## config.mk

```make
export PLATFORM = ihp-sg13g2
export DESIGN_NAME = seg7_multi_display
export DESIGN_NICKNAME = d
export VERILOG_FILES = /design/src/rtl/seg7_pkg.sv /design/src/rtl/bin2bcd_seq.sv /design/src/rtl/seg7_multi_display.sv
export SDC_FILE = /design/constraint.sdc
export NUM_CORES = 1
export LEC_CHECK = 0
export BUFFER_PORTS_ARGS = -buffer_cell sg13g2_buf_2
export CAP_MARGIN = 25
export CORE_MARGIN = 25
export CORE_UTILIZATION = 31
export DETAILED_ROUTE_END_ITERATION = 16
export SLEW_MARGIN = 20
export SYNTH_ARGS = -nofsm -noshare
export SYNTH_HDL_FRONTEND = slang
export SYNTH_SLANG_ARGS = --single-unit
```

## constraint.sdc

```tcl
create_clock -name clk -period 1 [get_ports clk]
set_input_delay 0.05 -clock clk [delete_from_list [all_inputs] [get_ports clk]]
set_output_delay 0.05 -clock clk [all_outputs]
set_load 0.05 [all_outputs]
```

## src/rtl/seg7_pkg.sv

```systemverilog
// rtl/seg7_pkg.sv - glyph table, FSM states and nibble lookup for seg7_multi_display
package seg7_pkg;

  // Active-high glyph bits, ordered {g,f,e,d,c,b,a}
  localparam logic [6:0] GLYPH_0     = 7'b0111111;
  localparam logic [6:0] GLYPH_1     = 7'b0000110;
  localparam logic [6:0] GLYPH_2     = 7'b1011011;
  localparam logic [6:0] GLYPH_3     = 7'b1001111;
  localparam logic [6:0] GLYPH_4     = 7'b1100110;
  localparam logic [6:0] GLYPH_5     = 7'b1101101;
  localparam logic [6:0] GLYPH_6     = 7'b1111101;
  localparam logic [6:0] GLYPH_7     = 7'b0000111;
  localparam logic [6:0] GLYPH_8     = 7'b1111111;
  localparam logic [6:0] GLYPH_9     = 7'b1100111;
  localparam logic [6:0] GLYPH_A     = 7'b1110111;
  localparam logic [6:0] GLYPH_B     = 7'b1111100;
  localparam logic [6:0] GLYPH_C     = 7'b0111001;
  localparam logic [6:0] GLYPH_D     = 7'b1011110;
  localparam logic [6:0] GLYPH_E     = 7'b1111001;
  localparam logic [6:0] GLYPH_F     = 7'b1110001;
  localparam logic [6:0] GLYPH_BLANK = 7'b0000000;
  localparam logic [6:0] GLYPH_DASH  = 7'b1000000;

  typedef enum logic [1:0] {ST_IDLE, ST_SHIFT, ST_COMMIT} state_t;

  function automatic logic [6:0] nibble_glyph(input logic [3:0] nib);
    case (nib)
      4'h0: return GLYPH_0;
      4'h1: return GLYPH_1;
      4'h2: return GLYPH_2;
      4'h3: return GLYPH_3;
      4'h4: return GLYPH_4;
      4'h5: return GLYPH_5;
      4'h6: return GLYPH_6;
      4'h7: return GLYPH_7;
      4'h8: return GLYPH_8;
      4'h9: return GLYPH_9;
      4'hA: return GLYPH_A;
      4'hB: return GLYPH_B;
      4'hC: return GLYPH_C;
      4'hD: return GLYPH_D;
      4'hE: return GLYPH_E;
      default: return GLYPH_F;
    endcase
  endfunction

endpackage

```

## src/rtl/bin2bcd_seq.sv

```systemverilog
// rtl/bin2bcd_seq.sv - captures a value and, in decimal mode, runs one double-dabble step per cycle
module bin2bcd_seq #(
  parameter int NUM_DIGITS = 4,
  parameter int BIN_W      = 14
) (
  input  logic                    clk,
  input  logic                    rst_n,
  input  logic                    start_i,
  input  logic [BIN_W-1:0]        value_i,
  input  logic                    dec_mode_i,
  output logic                    ready_o,
  output logic                    done_o,
  output logic [4*NUM_DIGITS-1:0] result_o,
  output logic                    ovf_o,
  output logic                    dec_o
);
  localparam int BCD_W = 4*NUM_DIGITS + 4;
  localparam int CNT_W = $clog2(BIN_W + 1);

  logic             busy_q, sticky_q, dec_q;
  logic [CNT_W-1:0] cnt_q;
  logic [BIN_W-1:0] val_q, sh_q;
  logic [BCD_W-1:0] bcd_q, adj;
  logic [63:0]      val_ext;
  logic             last;

  always_comb begin
    adj = bcd_q;
    for (int j = 0; j <= NUM_DIGITS; j++) begin
      if (bcd_q[4*j +: 4] >= 4'd5) adj[4*j +: 4] = bcd_q[4*j +: 4] + 4'd3;
    end
  end

  assign last     = busy_q && (cnt_q == CNT_W'(BIN_W - 1));
  assign ready_o  = ~busy_q;
  assign done_o   = last || (start_i && !busy_q && !dec_mode_i);
  assign val_ext  = 64'(val_q);
  assign dec_o    = dec_q;
  assign result_o = dec_q ? bcd_q[4*NUM_DIGITS-1:0] : val_ext[4*NUM_DIGITS-1:0];
  // Bits pushed out of the spare nibble are remembered so wide inputs still flag overflow
  assign ovf_o    = dec_q ? (sticky_q || (bcd_q[BCD_W-1 -: 4] != 4'd0))
                          : ((val_ext >> (4*NUM_DIGITS)) != 64'd0);

  always_ff @(posedge clk or negedge rst_n) begin
    if (!rst_n) begin
      busy_q   <= 1'b0;
      sticky_q <= 1'b0;
      dec_q    <= 1'b0;
      cnt_q    <= '0;
      val_q    <= '0;
      sh_q     <= '0;
      bcd_q    <= '0;
    end else if (start_i && !busy_q) begin
      val_q    <= value_i;
      sh_q     <= value_i;
      bcd_q    <= '0;
      sticky_q <= 1'b0;
      dec_q    <= dec_mode_i;
      cnt_q    <= '0;
      busy_q   <= dec_mode_i;
    end else if (busy_q) begin
      bcd_q    <= {adj[BCD_W-2:0], sh_q[BIN_W-1]};
      sh_q     <= sh_q << 1;
      sticky_q <= sticky_q | adj[BCD_W-1];
      cnt_q    <= cnt_q + CNT_W'(1);
      if (last) busy_q <= 1'b0;
    end
  end
endmodule

```

## src/rtl/seg7_multi_display.sv

```systemverilog
// rtl/seg7_multi_display.sv - multi-digit 7-segment driver with hex/decimal modes, blanking and blink
module seg7_multi_display
  import seg7_pkg::*;
#(
  parameter int NUM_DIGITS = 4,
  parameter int BIN_W      = 14,
  parameter bit ACTIVE_LOW = 1'b1,
  parameter int BLINK_DIV  = 25_000_000
) (
  input  logic                    clk,
  input  logic                    rst_n,
  input  logic                    load,
  input  logic [BIN_W-1:0]        value,
  input  logic                    dec_mode,
  input  logic                    blank_lz,
  input  logic                    blink_en,
  output logic                    ready,
  output logic                    done,
  output logic                    overflow,
  output logic [7*NUM_DIGITS-1:0] seg
);
  localparam int SEG_W = 7*NUM_DIGITS;
  localparam int BC_W  = (BLINK_DIV > 1) ? $clog2(BLINK_DIV) : 1;

  state_t                  state_q;
  logic                    ready_q, done_q, ovf_q, commit_q, ovf_pend_q, blink_phase_q;
  logic [SEG_W-1:0]        disp_q, codes_q, codes_d, seg_raw;
  logic [BC_W-1:0]         blink_cnt_q;
  logic                    accept, conv_ready, conv_done, conv_ovf, conv_dec, lead;
  logic [4*NUM_DIGITS-1:0] conv_result;

  assign accept = load && ready_q && conv_ready;

  bin2bcd_seq #(.NUM_DIGITS(NUM_DIGITS), .BIN_W(BIN_W)) u_conv (
    .clk        (clk),
    .rst_n      (rst_n),
    .start_i    (accept),
    .value_i    (value),
    .dec_mode_i (dec_mode),
    .ready_o    (conv_ready),
    .done_o     (conv_done),
    .result_o   (conv_result),
    .ovf_o      (conv_ovf),
    .dec_o      (conv_dec)
  );

  // Walk from the top digit down; lead stays set while every digit so far is zero
  always_comb begin
    codes_d = '0;
    lead    = 1'b1;
    for (int i = NUM_DIGITS-1; i >= 0; i--) begin
      if (conv_result[4*i +: 4] != 4'd0) lead = 1'b0;
      if (conv_ovf && conv_dec)
        codes_d[7*i +: 7] = GLYPH_DASH;
      else if (blank_lz && !conv_ovf && lead && (i != 0))
        codes_d[7*i +: 7] = GLYPH_BLANK;
      else
        codes_d[7*i +: 7] = nibble_glyph(conv_result[4*i +: 4]);
    end
  end

  // Codes are staged for one cycle so seg, done and ready all change on the same edge
  always_ff @(posedge clk or negedge rst_n) begin
    if (!rst_n) begin
      state_q    <= ST_IDLE;
      ready_q    <= 1'b1;
      done_q     <= 1'b0;
      ovf_q      <= 1'b0;
      commit_q   <= 1'b0;
      ovf_pend_q <= 1'b0;
      disp_q     <= '0;
      codes_q    <= '0;
    end else begin
      done_q   <= commit_q;
      commit_q <= 1'b0;
      if (commit_q) begin
        disp_q  <= codes_q;
        ovf_q   <= ovf_pend_q;
        ready_q <= 1'b1;
      end
      case (state_q)
        ST_IDLE: if (accept) begin
          ready_q <= 1'b0;
          state_q <= dec_mode ? ST_SHIFT : ST_COMMIT;
        end
        ST_SHIFT: if (conv_done) state_q <= ST_COMMIT;
        ST_COMMIT: begin
          codes_q    <= codes_d;
          ovf_pend_q <= conv_ovf;
          commit_q   <= 1'b1;
          state_q    <= ST_IDLE;
        end
        default: state_q <= ST_IDLE;
      endcase
    end
  end

  always_ff @(posedge clk or negedge rst_n) begin
    if (!rst_n) begin
      blink_cnt_q   <= '0;
      blink_phase_q <= 1'b0;
    end else if (blink_cnt_q == BC_W'(BLINK_DIV - 1)) begin
      blink_cnt_q   <= '0;
      blink_phase_q <= ~blink_phase_q;
    end else begin
      blink_cnt_q <= blink_cnt_q + BC_W'(1);
    end
  end

  always_comb begin
    seg_raw = (blink_en && blink_phase_q) ? '0 : disp_q;
    seg     = ACTIVE_LOW ? ~seg_raw : seg_raw;
  end

  assign ready    = ready_q;
  assign done     = done_q;
  assign overflow = ovf_q;
endmodule

```

==> flow_summary.toml, run 1 <==
[global_routing]
overflow = 0
grt_pass1_wl_um = 40800
track_usage_pct = 4.99
grt_start_max_net_pins = 17
grt_pass1_vias = 6637
antenna_found_initial = 0

[clocking]
numCtsBuffers = 49
clock_sinks = 144
cts_tree = "built"
clk_latency_ns = 0.37
clockRootBuffer = "buf_8"
cts.htree.levels = 5
clkTransAtPathRegs_ns = 0.03
clock_path_buffers = 3

[routing]
detail_route.wirelength_um = 25400
via_count = 6274
drt_iter0_drc = 327
wl_metal3_um = 11300
wl_per_cell_um = 22.9
metal2_length_um = 13800
dr.pass1.iters = 4
viasPerCell = 5.65
drc_errors = 0
wl_metal4_um = 298
postRouteAntennaNets = 0

[min_path]
holdCritStartpoint = "load"
hold_depth = 5
hold_path.class = "in2reg"

[floorplanning]
core_area_sq_mm = 0.0435
die_w_um = 260
fp-row-count = 55
num_tap_cells = 0
die_h_um = 260
dieArea_sq_mm = 0.0676
pin_count = 51
start_util_pct = 31.4

[synthesis]
syn_nets = 822
yosys.area.top_type = "dfrbpq_1"
synthTopCellsByArea = "dfrbpq_1 (52%), mux2_1 (8.8%), o21ai_1 (6.8%)"
synthMuxAreaShare_pct = 8.76
ys_warn_count = 1
synthSimpleGateAreaFrac_pct = 17.9
ys_types = 34
ys_seq_area_share_pct = 51.6
syn_area_per_cell_sq_um = 17.0
synth_xor_area_share_pct = 3.82
synth_compound_area_share_pct = 12.0
synth-seq-cells = 144
syn-cell-area_sq_mm = 0.0137
synth_comb_area_leader = "simple AND/OR/NAND/NOR gates"
synth_cells = 802
synth_top_area_share_pct = 51.6

[sta]
finalClockSkew_ns = 0.00543
fin_ws_ns = -0.167
slew_headroom_pct = 90.1
timing.final.crit_share_pct = 117
drv_fanout = 1
hold_violations = 0
drv_slew = 0
finalCriticalPeriod_ns = 1.17
setup_viol_count_final = 38
rsz0062_at_grt = "true"
worstMarginPinSlew_ns = 0.249
fmax_mhz = 857

[power_and_ir_drop]
power_switching_mw = 8.06
ir_drop_mv = 40.1
p_seq_share_pct = 40.0
total_power_mw = 28.8
comb_power_share_pct = 36.1
internal-power_mw = 20.8
switching_share_pct = 28.0
power_density_mw_per_mm2 = 1540
clkPwrFrac_pct = 23.9
leakage_nw = 1710

[worst_setup_path]
arrival_ns = 1.41
path_cells = "nand4_1 -> buf_2 -> nor4_2 -> buf_2 -> buf_1 -> nand3_1 -> xor2_1 -> nor2_1"
r2r-start = "blink_cnt_q[2]"
critPathLaunchType = "flip-flop"
critPathCaptureType = "flip-flop"
crit_cells = 8
path_buf_inv = 3
cp_top_family = "simple AND/OR/NAND/NOR gates"
cp_common_cell = "buf_2"
crit_path_max_incr_delay_ns = 0.18
path_max_fanout = 7
cp_data_required_time_ns = 1.25
slowest_stage = "dfrbpq_2"
startpoint = "blink_cnt_q[2]"
ff2ff_path_depth = 8
crit_type = "reg2reg"

[outcome]
run_status = "finished, violations left"
violations = "max-fanout violations, negative setup slack"

[job]
maxCapViolCount = 0

[cells_and_area]
fillerInstances = 2583
layout.nets = 1117
layout-drive-gt1-share_pct = 26.5
antenna_cells = 0
syn2layout_area_growth_pct = 36.8

[placement]
globalplace.congestion = 0.477
port-buffer-count = 50
dp_hpwl_um = 18600
pre_cts_ws_ns = -0.176
timing repair:
item | in CTS | in global routing
hold buffers | 16 | 0
setup buffers | 19 | 13
hold endpoints to repair | 34 | 0
pin swaps | 42 | 34
endpoints found under the setup margin | 74 | 93
resized for setup | 157 | 52
metal layers:
layer | vias to the layer above | GRT usage [%] | part of all wire (%)
Metal1 | 3445 | - | -
Metal2 | 2761 | 12.1 | 55
Metal3 | 68 | 8.24 | 44
Metal4 | 0 | 0 | 1.2
Metal5 | - | 0 | 0
power groups by stage:
stage | clock network (mW) | registers, mW | logic (mW)
floorplan | 0 | 11.2 | 6.51
global placement | 0 | 11.5 | 8.28
detailed placement | 0 | 11.5 | 8.41
CTS | 6.97 | 11.5 | 10.0
global route | 7.25 | 11.7 | 11.3
finish | 6.90 | 11.5 | 10.4
tightest hold or removal path, stage by stage:
cell and delay [ns]:
buf_2 0.06, nand2b_1 0.07, buf_4 0.11, nand2_1 0.05, o21ai_1 0.05
metrics by stage:
stage	utilization [%]	hold slack (ns)	instance area [sq um]	cells	TNS, ns
global placement	35.4	0.232	15400	1001	-4.50
CTS	42.1	0.0650	18300	1099	-3.48
floorplan	-	0.146	13800	802	-0.594
global route	43.0	0.0483	18700	1111	-8.01
finish	43.0	0.0595	18700	1111	-3.49
detailed placement	35.5	0.243	15400	1002	-5.67
registers in the layout (all words and copies together) (netlist names):
name and flops:
blink_cnt_q 25, blink_phase_q 1, codes_q 28, commit_q 1, disp_q 28, done 1, overflow 1, ovf_pend_q 1
ready 1, state_q 2, u_conv.bcd_q 20, u_conv.busy_q 1, u_conv.cnt_q 4, u_conv.dec_o 1, u_conv.sh_q 14, u_conv.sticky_q 1
u_conv.val_q 14
synth_stat cells:
cell	count
nand2b_1	15
a221oi_1	5
a21o_2	1
or2_1	5
nand2_1	117
buf_2	15
nor4_1	6
inv_1	23
a21oi_1	45
and4_1	2
nand4_1	7
nor4_2	1
nand3_1	34
dfrbpq_1	144
buf_1	43
a22oi_1	11
xnor2_1	13
and3_1	2
or4_1	2
buf_8	4
nor3_1	7
nand3b_1	4
nand2b_2	1
a21oi_2	1
mux2_1	66
nor2_1	39
and2_1	26
xor2_1	23
or3_1	3
nor2b_1	14
buf_4	9
a21o_1	7
nor2_2	5
o21ai_1	102
layout make-up:
| cell class | count | area (sq um) | area share [%] |
|---|---|---|---|
| sequential | 144 | 7070 | 37.8 |
| clock inverter | 16 | 87.1 | 0.466 |
| timing repair buffer | 315 | 3740 | 20.0 |
| clock buffer | 49 | 1500 | 8.05 |
| inverter | 23 | 132 | 0.709 |
| multi-input combinational | 564 | 6150 | 32.9 |
layout by cell type (no fill, tap or decap), types with 5 or more instances in the layout:
cell             n
buf_4            8
nand2_1         85
mux2_2          11
xnor2_1         13
nand3_1         34
inv_1           35
or2_1            5
buf_2           68
nand2_2         32
nor2_1          27
mux2_1          55
a22oi_1         11
nor4_2           5
buf_8           93
a21oi_2         10
nand4_1          7
nand2b_1        13
buf_16          20
dlygate4sd3_1   16
nor2b_1          6
dfrbpq_2        10
a221oi_1         5
and2_1          25
a21oi_1         36
buf_1          159
dfrbpq_1       134
xor2_1          23
nor2_2          17
a21o_1           7
o21ai_1        102
nor2b_2          8
kinds of logic after synthesis:
family                 Yosys count
AO/OA/AOI/OAI                  172
XOR/XNOR                        36
buffers and inverters           94
flip-flops                     144
multiplexers                    66
AND/OR/NAND/NOR                290
path summary, 6_finish.rpt:
kind	endpoint	slack, ns
setup / recovery	blink_cnt_q[22]	-0.17
hold / removal	u_conv.bcd_q[10]	0.06
setup reg to reg	blink_cnt_q[22]	-0.17
hold reg to reg	codes_q[3]	0.28
max in group asynchronous	disp_q[8]	0.29
min in group asynchronous	u_conv.sh_q[2]	0.30
(Power assumes the default switching activity.)
==> run 2: changes to the inputs <==
--- a/config.mk
+++ b/config.mk
@@ -10,6 +10,7 @@
 export CORE_MARGIN = 25
 export CORE_UTILIZATION = 31
 export DETAILED_ROUTE_END_ITERATION = 16
+export PLACE_DENSITY = 0.47
 export SLEW_MARGIN = 20
 export SYNTH_ARGS = -nofsm -noshare
 export SYNTH_HDL_FRONTEND = slang
==> run 2 against run 1 <==
Net effect: the run still ends with max-fanout violations, negative setup slack unresolved; core utilization is 0.30 points lower; via count is 2.6% lower; cell area is 0.69% lower; hold slack worse by 0.0045 ns; sequential power hardly changed; register-to-register slack better by 0.04 ns; non-clock buffer count is 21 lower; critical path type unchanged; critical endpoint is now codes_q[14].
==> flow_summary.toml, run 2 (same netlist as run 1, synthesis figures left out) <==
[routing]
via_count = 6114
postRouteAntennaNets = 0
wl_per_cell_um = 23.4
drt_iter0_drc = 255
drc_errors = 0
viasPerCell = 5.61
dr.pass1.iters = 4
detail_route.wirelength_um = 25500

[global_routing]
grt_pass1_wl_um = 40800
antenna_found_initial = 0
track_usage_pct = 5.02
grt_pass1_vias = 6596
overflow = 0
grt_start_max_net_pins = 17

[sta]
whs_ns = 0.0550
finalClockSkew_ns = 0.0262
drv_fanout = 1
rsz0062_at_grt = "true"
fmax_mhz = 888
timing.final.crit_share_pct = 113
setup_tns_ns = -3.23
fin_ws_ns = -0.126
finalCriticalPeriod_ns = 1.13
worstMarginPinSlew_ns = 0.237
drv_slew = 0
slew_headroom_pct = 90.6
hold_violations = 0
setup_viol_count_final = 41

[worst_setup_path]
crit_type = "reg2reg"
critPathLaunchType = "flip-flop"
crit_path_max_incr_delay_ns = 0.24
cp_common_cell = "mux2_1"
startpoint = "u_conv.dec_o"
path_cells = "buf_8 -> mux2_2 -> xnor2_1 -> mux2_1 -> mux2_1 -> o21ai_1"
arrival_ns = 1.36
critPathCaptureType = "flip-flop"
path_max_fanout = 8
slowest_stage = "mux2_2"
r2r-start = "u_conv.dec_o"
cp_data_required_time_ns = 1.24

[placement]
pre_cts_ws_ns = -0.164
dp_hpwl_um = 19100
globalplace.congestion = 0.472
placed_area_sq_mm = 0.0154
port-buffer-count = 50

[clocking]
clock_sinks = 144
numCtsBuffers = 49
clockRootBuffer = "buf_8"
clkTransAtPathRegs_ns = 0.03
clk_latency_ns = 0.38
clock_path_buffers = 3
cts_tree = "built"
cts.htree.levels = 5

[cells_and_area]
antenna_cells = 0
design_area_sq_mm = 0.0186
layout_commonest_cell = "dfrbpq_1"
reg_top3 = "codes_q: 28 flops, disp_q: 28 flops, blink_cnt_q: 25 flops"
layout-drive-gt1-share_pct = 26.6
layout.nets = 1096
fillerInstances = 2650
syn2layout_area_growth_pct = 35.8
layout_common_cells = "dfrbpq_1 (136), buf_1 (135), o21ai_1 (102)"

[floorplanning]
die_h_um = 260
dieArea_sq_mm = 0.0676
num_tap_cells = 0
die_w_um = 260
fp-row-count = 55
start_util_pct = 31.4
core_area_sq_mm = 0.0435
pin_count = 51

[min_path]
hold_path.class = "in2reg"
holdCritStartpoint = "load"

[power_and_ir_drop]
ir_drop_mv = 30.9
leakage_nw = 1700
power_density_mw_per_mm2 = 1540

[job]
maxCapViolCount = 0

[outcome]
run_status = "finished, violations left"
violations = "max-fanout violations, negative setup slack"
==> run 2: changes by cell type in the layout (fill, tap and decap cells not counted), moves of 4 or more <==
| cell | delta |
|---|---|
| buf_1 | -24 |
| nor2b_1 | +7 |
| nor2b_2 | -7 |
| nand2_1 | -5 |
| nand2_2 | +5 |
| nor2_1 | +4 |
| nor2_2 | -4 |
==> run 2: layout make-up <==
cell class	instances	area, sq um	area share [%]
flip-flops and latches	144	7070	38.1
multi-input cells	564	6130	33.0
clock inverters	16	87.1	0.469
inverters	23	136	0.733
clock buffers	49	1500	8.10
repair buffers	294	3640	19.6
==> run 2: metal layers <==
layer	up-vias	global-route usage [%]	wire length, um
Metal5	-	0	0
Metal4	0	0	89
Metal3	31	8.73	11700
Metal2	2688	11.6	13700
Metal1	3395	-	-
==> run 2: path summary, 6_finish.rpt <==
| check | slack, ns | end | depth (start not counted) |
|---|---|---|---|
| max in group asynchronous | 0.31 | disp_q[18] | 5 |
| setup reg to reg | -0.13 | codes_q[14] | 6 |
| setup / recovery | -0.13 | codes_q[14] | 6 |
| hold / removal | 0.05 | ready | 5 |
| min in group asynchronous | 0.29 | u_conv.sh_q[12] | 2 |
| hold reg to reg | 0.28 | codes_q[24] | 2 |
==> run 2: stage by stage <==
| stage | util [%] | instances | total power, mW |
|---|---|---|---|
| after floorplan | - | 802 | 17.7 |
| after global placement | 35.4 | 991 | 20.0 |
| after detailed placement | 35.4 | 991 | 20.0 |
| after CTS | 41.6 | 1078 | 28.2 |
| after global routing | 42.7 | 1090 | 30.2 |
| final | 42.7 | 1090 | 28.5 |
==> run 2: report_power, final <==
part / switching [mW] / internal (mW)
clock: 2.10 / 4.79
sequential: 0.841 / 10.7
combinational: 4.92 / 5.20
total: 7.86 / 20.7
==> run 2: repair_timing <==
item                                    in CTS  in global routing
gates resized for setup                    133                 55
endpoints found under the setup margin      74                 76
hold endpoints to repair                    34                  0
cloned                                       0                  0
hold buffers                                16                  0
setup buffers                                7                 14
pin swaps                                   29                 31
==> run 2: critical path, delay by kind of cell (launching register included) <==
family          cells  cell delay [ns]
mux                 3             0.48
flops               1             0.20
xor+xnor            1             0.12
buf+inv             1             0.10
compound gates      1             0.08
==> run 3: changes to the inputs <==
--- a/config.mk
+++ b/config.mk
@@ -8,9 +8,9 @@
 export BUFFER_PORTS_ARGS = -buffer_cell sg13g2_buf_2
 export CAP_MARGIN = 25
 export CORE_MARGIN = 25
-export CORE_UTILIZATION = 31
+export CORE_UTILIZATION = 40
 export DETAILED_ROUTE_END_ITERATION = 16
-export PLACE_DENSITY = 0.47
+export PLACE_DENSITY = 0.58
 export SLEW_MARGIN = 20
 export SYNTH_ARGS = -nofsm -noshare
 export SYNTH_HDL_FRONTEND = slang
==> run 3 against run 2 <==
Net effect: the run still ends with max-fanout violations, negative setup slack unresolved; core utilization rose by 13 points; non-clock buffer count rose by 23; flip-flop and latch count did not move; maximum frequency barely moved; clock power barely moved; hold slack improved by 0.024 ns; critical path depth rose by 1; sequential share of layout area rose by 0.060 points; final cell count rose by 2.1%; largest cell class unchanged.
==> flow_summary.toml, run 3 (same netlist as run 1, synthesis figures left out) <==
[power_and_ir_drop]
ir_drop_mv = 32.2
leakage_nw = 1080
p_seq_share_pct = 40.1
switching_share_pct = 27.8
power_switching_mw = 8.00
clkPwrFrac_pct = 23.8
total_power_mw = 28.8
power_density_mw_per_mm2 = 1550
internal-power_mw = 20.8
comb_power_share_pct = 36.1

[cells_and_area]
layout-drive-gt1-share_pct = 25.1
layout_common_cells = "buf_1 (169), dfrbpq_1 (136), o21ai_1 (102)"
reg_top3 = "codes_q: 28 flops, disp_q: 28 flops, blink_cnt_q: 25 flops"
syn2layout_area_growth_pct = 35.6
final_core_util_pct = 55.4
layout_commonest_cell = "buf_1"
layout.nets = 1119
antenna_cells = 0

[sta]
timing.final.crit_share_pct = 113
fin_ws_ns = -0.126
setup_viol_count_final = 37
finalClockSkew_ns = 0.0157
rsz0062_at_grt = "true"
drv_fanout = 1
slew_headroom_pct = 91.6
worstMarginPinSlew_ns = 0.210
fmax_mhz = 888
setup_tns_ns = -3.00
drv_slew = 0
hold_violations = 0
finalCriticalPeriod_ns = 1.13
whs_ns = 0.0787

[placement]
globalplace.congestion = 0.488
dp_hpwl_um = 18200
port-buffer-count = 50

[clocking]
cts_tree = "built"
clockRootBuffer = "buf_8"
cts.htree.levels = 5
clock_path_buffers = 3
numCtsBuffers = 49
clkTransAtPathRegs_ns = 0.03
clk_latency_ns = 0.37
clock_sinks = 144

[job]
maxCapViolCount = 0

[global_routing]
grt_pass1_vias = 6602
track_usage_pct = 6.14
antenna_found_initial = 0
grt_start_max_net_pins = 17
grt_pass1_wl_um = 40200
overflow = 0

[floorplanning]
core_area_sq_mm = 0.0334
dieArea_sq_mm = 0.0552
pin_count = 51
num_tap_cells = 0
start_util_pct = 40.9
die_w_um = 235
die_h_um = 235
fp-row-count = 48

[worst_setup_path]
path_buf_inv = 2
r2r_end = "codes_q[8]"
cp_top_family = "multiplexers"
path_cells = "buf_8 -> mux2_2 -> buf_1 -> mux2_1 -> a21oi_2 -> o21ai_1 -> o21ai_1"
r2r-start = "u_conv.dec_o"
crit_path_max_incr_delay_ns = 0.23
critPathLaunchType = "flip-flop"
path_max_fanout = 8
r2r_slack_ns = -0.13
arrival_ns = 1.37
crit_type = "reg2reg"
ff2ff_path_depth = 7
cp_common_cell = "o21ai_1"
cp_data_required_time_ns = 1.24
critPathCaptureType = "flip-flop"
slowest_stage = "mux2_2"

[routing]
wl_metal3_um = 11100
drt_iter0_drc = 291
detail_route.wirelength_um = 24800
drc_errors = 0
wl_metal4_um = 148
dr.pass1.iters = 4
metal2_length_um = 13500
wl_per_cell_um = 22.3
viasPerCell = 5.60
via_count = 6238
postRouteAntennaNets = 0

[min_path]
hold_path.class = "in2async"

[outcome]
violations = "max-fanout violations, negative setup slack"
run_status = "finished, violations left"
-- run 3: cell types whose count changed in the layout (fill, tap and decap cells not counted), sizes merged --
cell and delta:
dlygate4sd3 -1, buf +24
-- run 3: per-layer routing --
metal,track usage [%],vias to the layer above,share of wire (%)
Metal1,-,3445,-
Metal3,10.1,42,45
Metal2,15.0,2751,55
Metal4,0,0,0.60
Metal5,0,-,0
-- run 3: final cells by class --
cell class / instances / area (sq um)
inverters: 23 / 134
clock buffers: 49 / 1500
repair buffers: 317 / 3610
fillers: 1795 / 14900
multi-input cells: 564 / 6130
flip-flops and latches: 144 / 7070
clock inverters: 16 / 87.1
-- run 3: per-stage QoR --
step | instances | setup slack (ns) | instance area [sq um]
2_1_floorplan | 802 | -0.0465 | 13800
3_3_place_gp | 1002 | -0.147 | 15400
3_5_place_dp | 1002 | -0.163 | 15400
4_1_cts | 1101 | -0.124 | 18300
5_1_grt | 1113 | -0.218 | 18500
6_report | 1113 | -0.126 | 18500
-- run 3: worst max-delay path by stage --
stage,from,to,slack [ns],cells past startpoint
finish,u_conv.dec_o,codes_q[8],-0.13,7
global route,blink_cnt_q[3],blink_cnt_q[21],-0.22,7
CTS,blink_cnt_q[3],blink_cnt_q[21],-0.12,7
detailed placement,u_conv.dec_o,codes_q[14],-0.16,6
global placement,u_conv.dec_o,codes_q[14],-0.15,6
floorplan,u_conv.dec_o,codes_q[8],-0.05,7
-- run 3: power by group through the flow --
stage	sequential (mW)	clock, mW	combinational [mW]
final	11.5	6.86	10.4
after global routing	11.7	7.26	11.3
after CTS	11.6	6.96	9.99
after detailed placement	11.6	0	8.47
after global placement	11.5	0	8.45
after floorplan	11.2	0	6.51
-- run 3: what timing repair did --
item / CTS / global route
pin swaps: 44 / 27
gates cloned: 0 / 0
hold buffers: 15 / 0
endpoints found under the setup margin: 72 / 101
endpoints found under the hold margin: 32 / 0
resized for setup: 156 / 35
setup buffers: 20 / 19
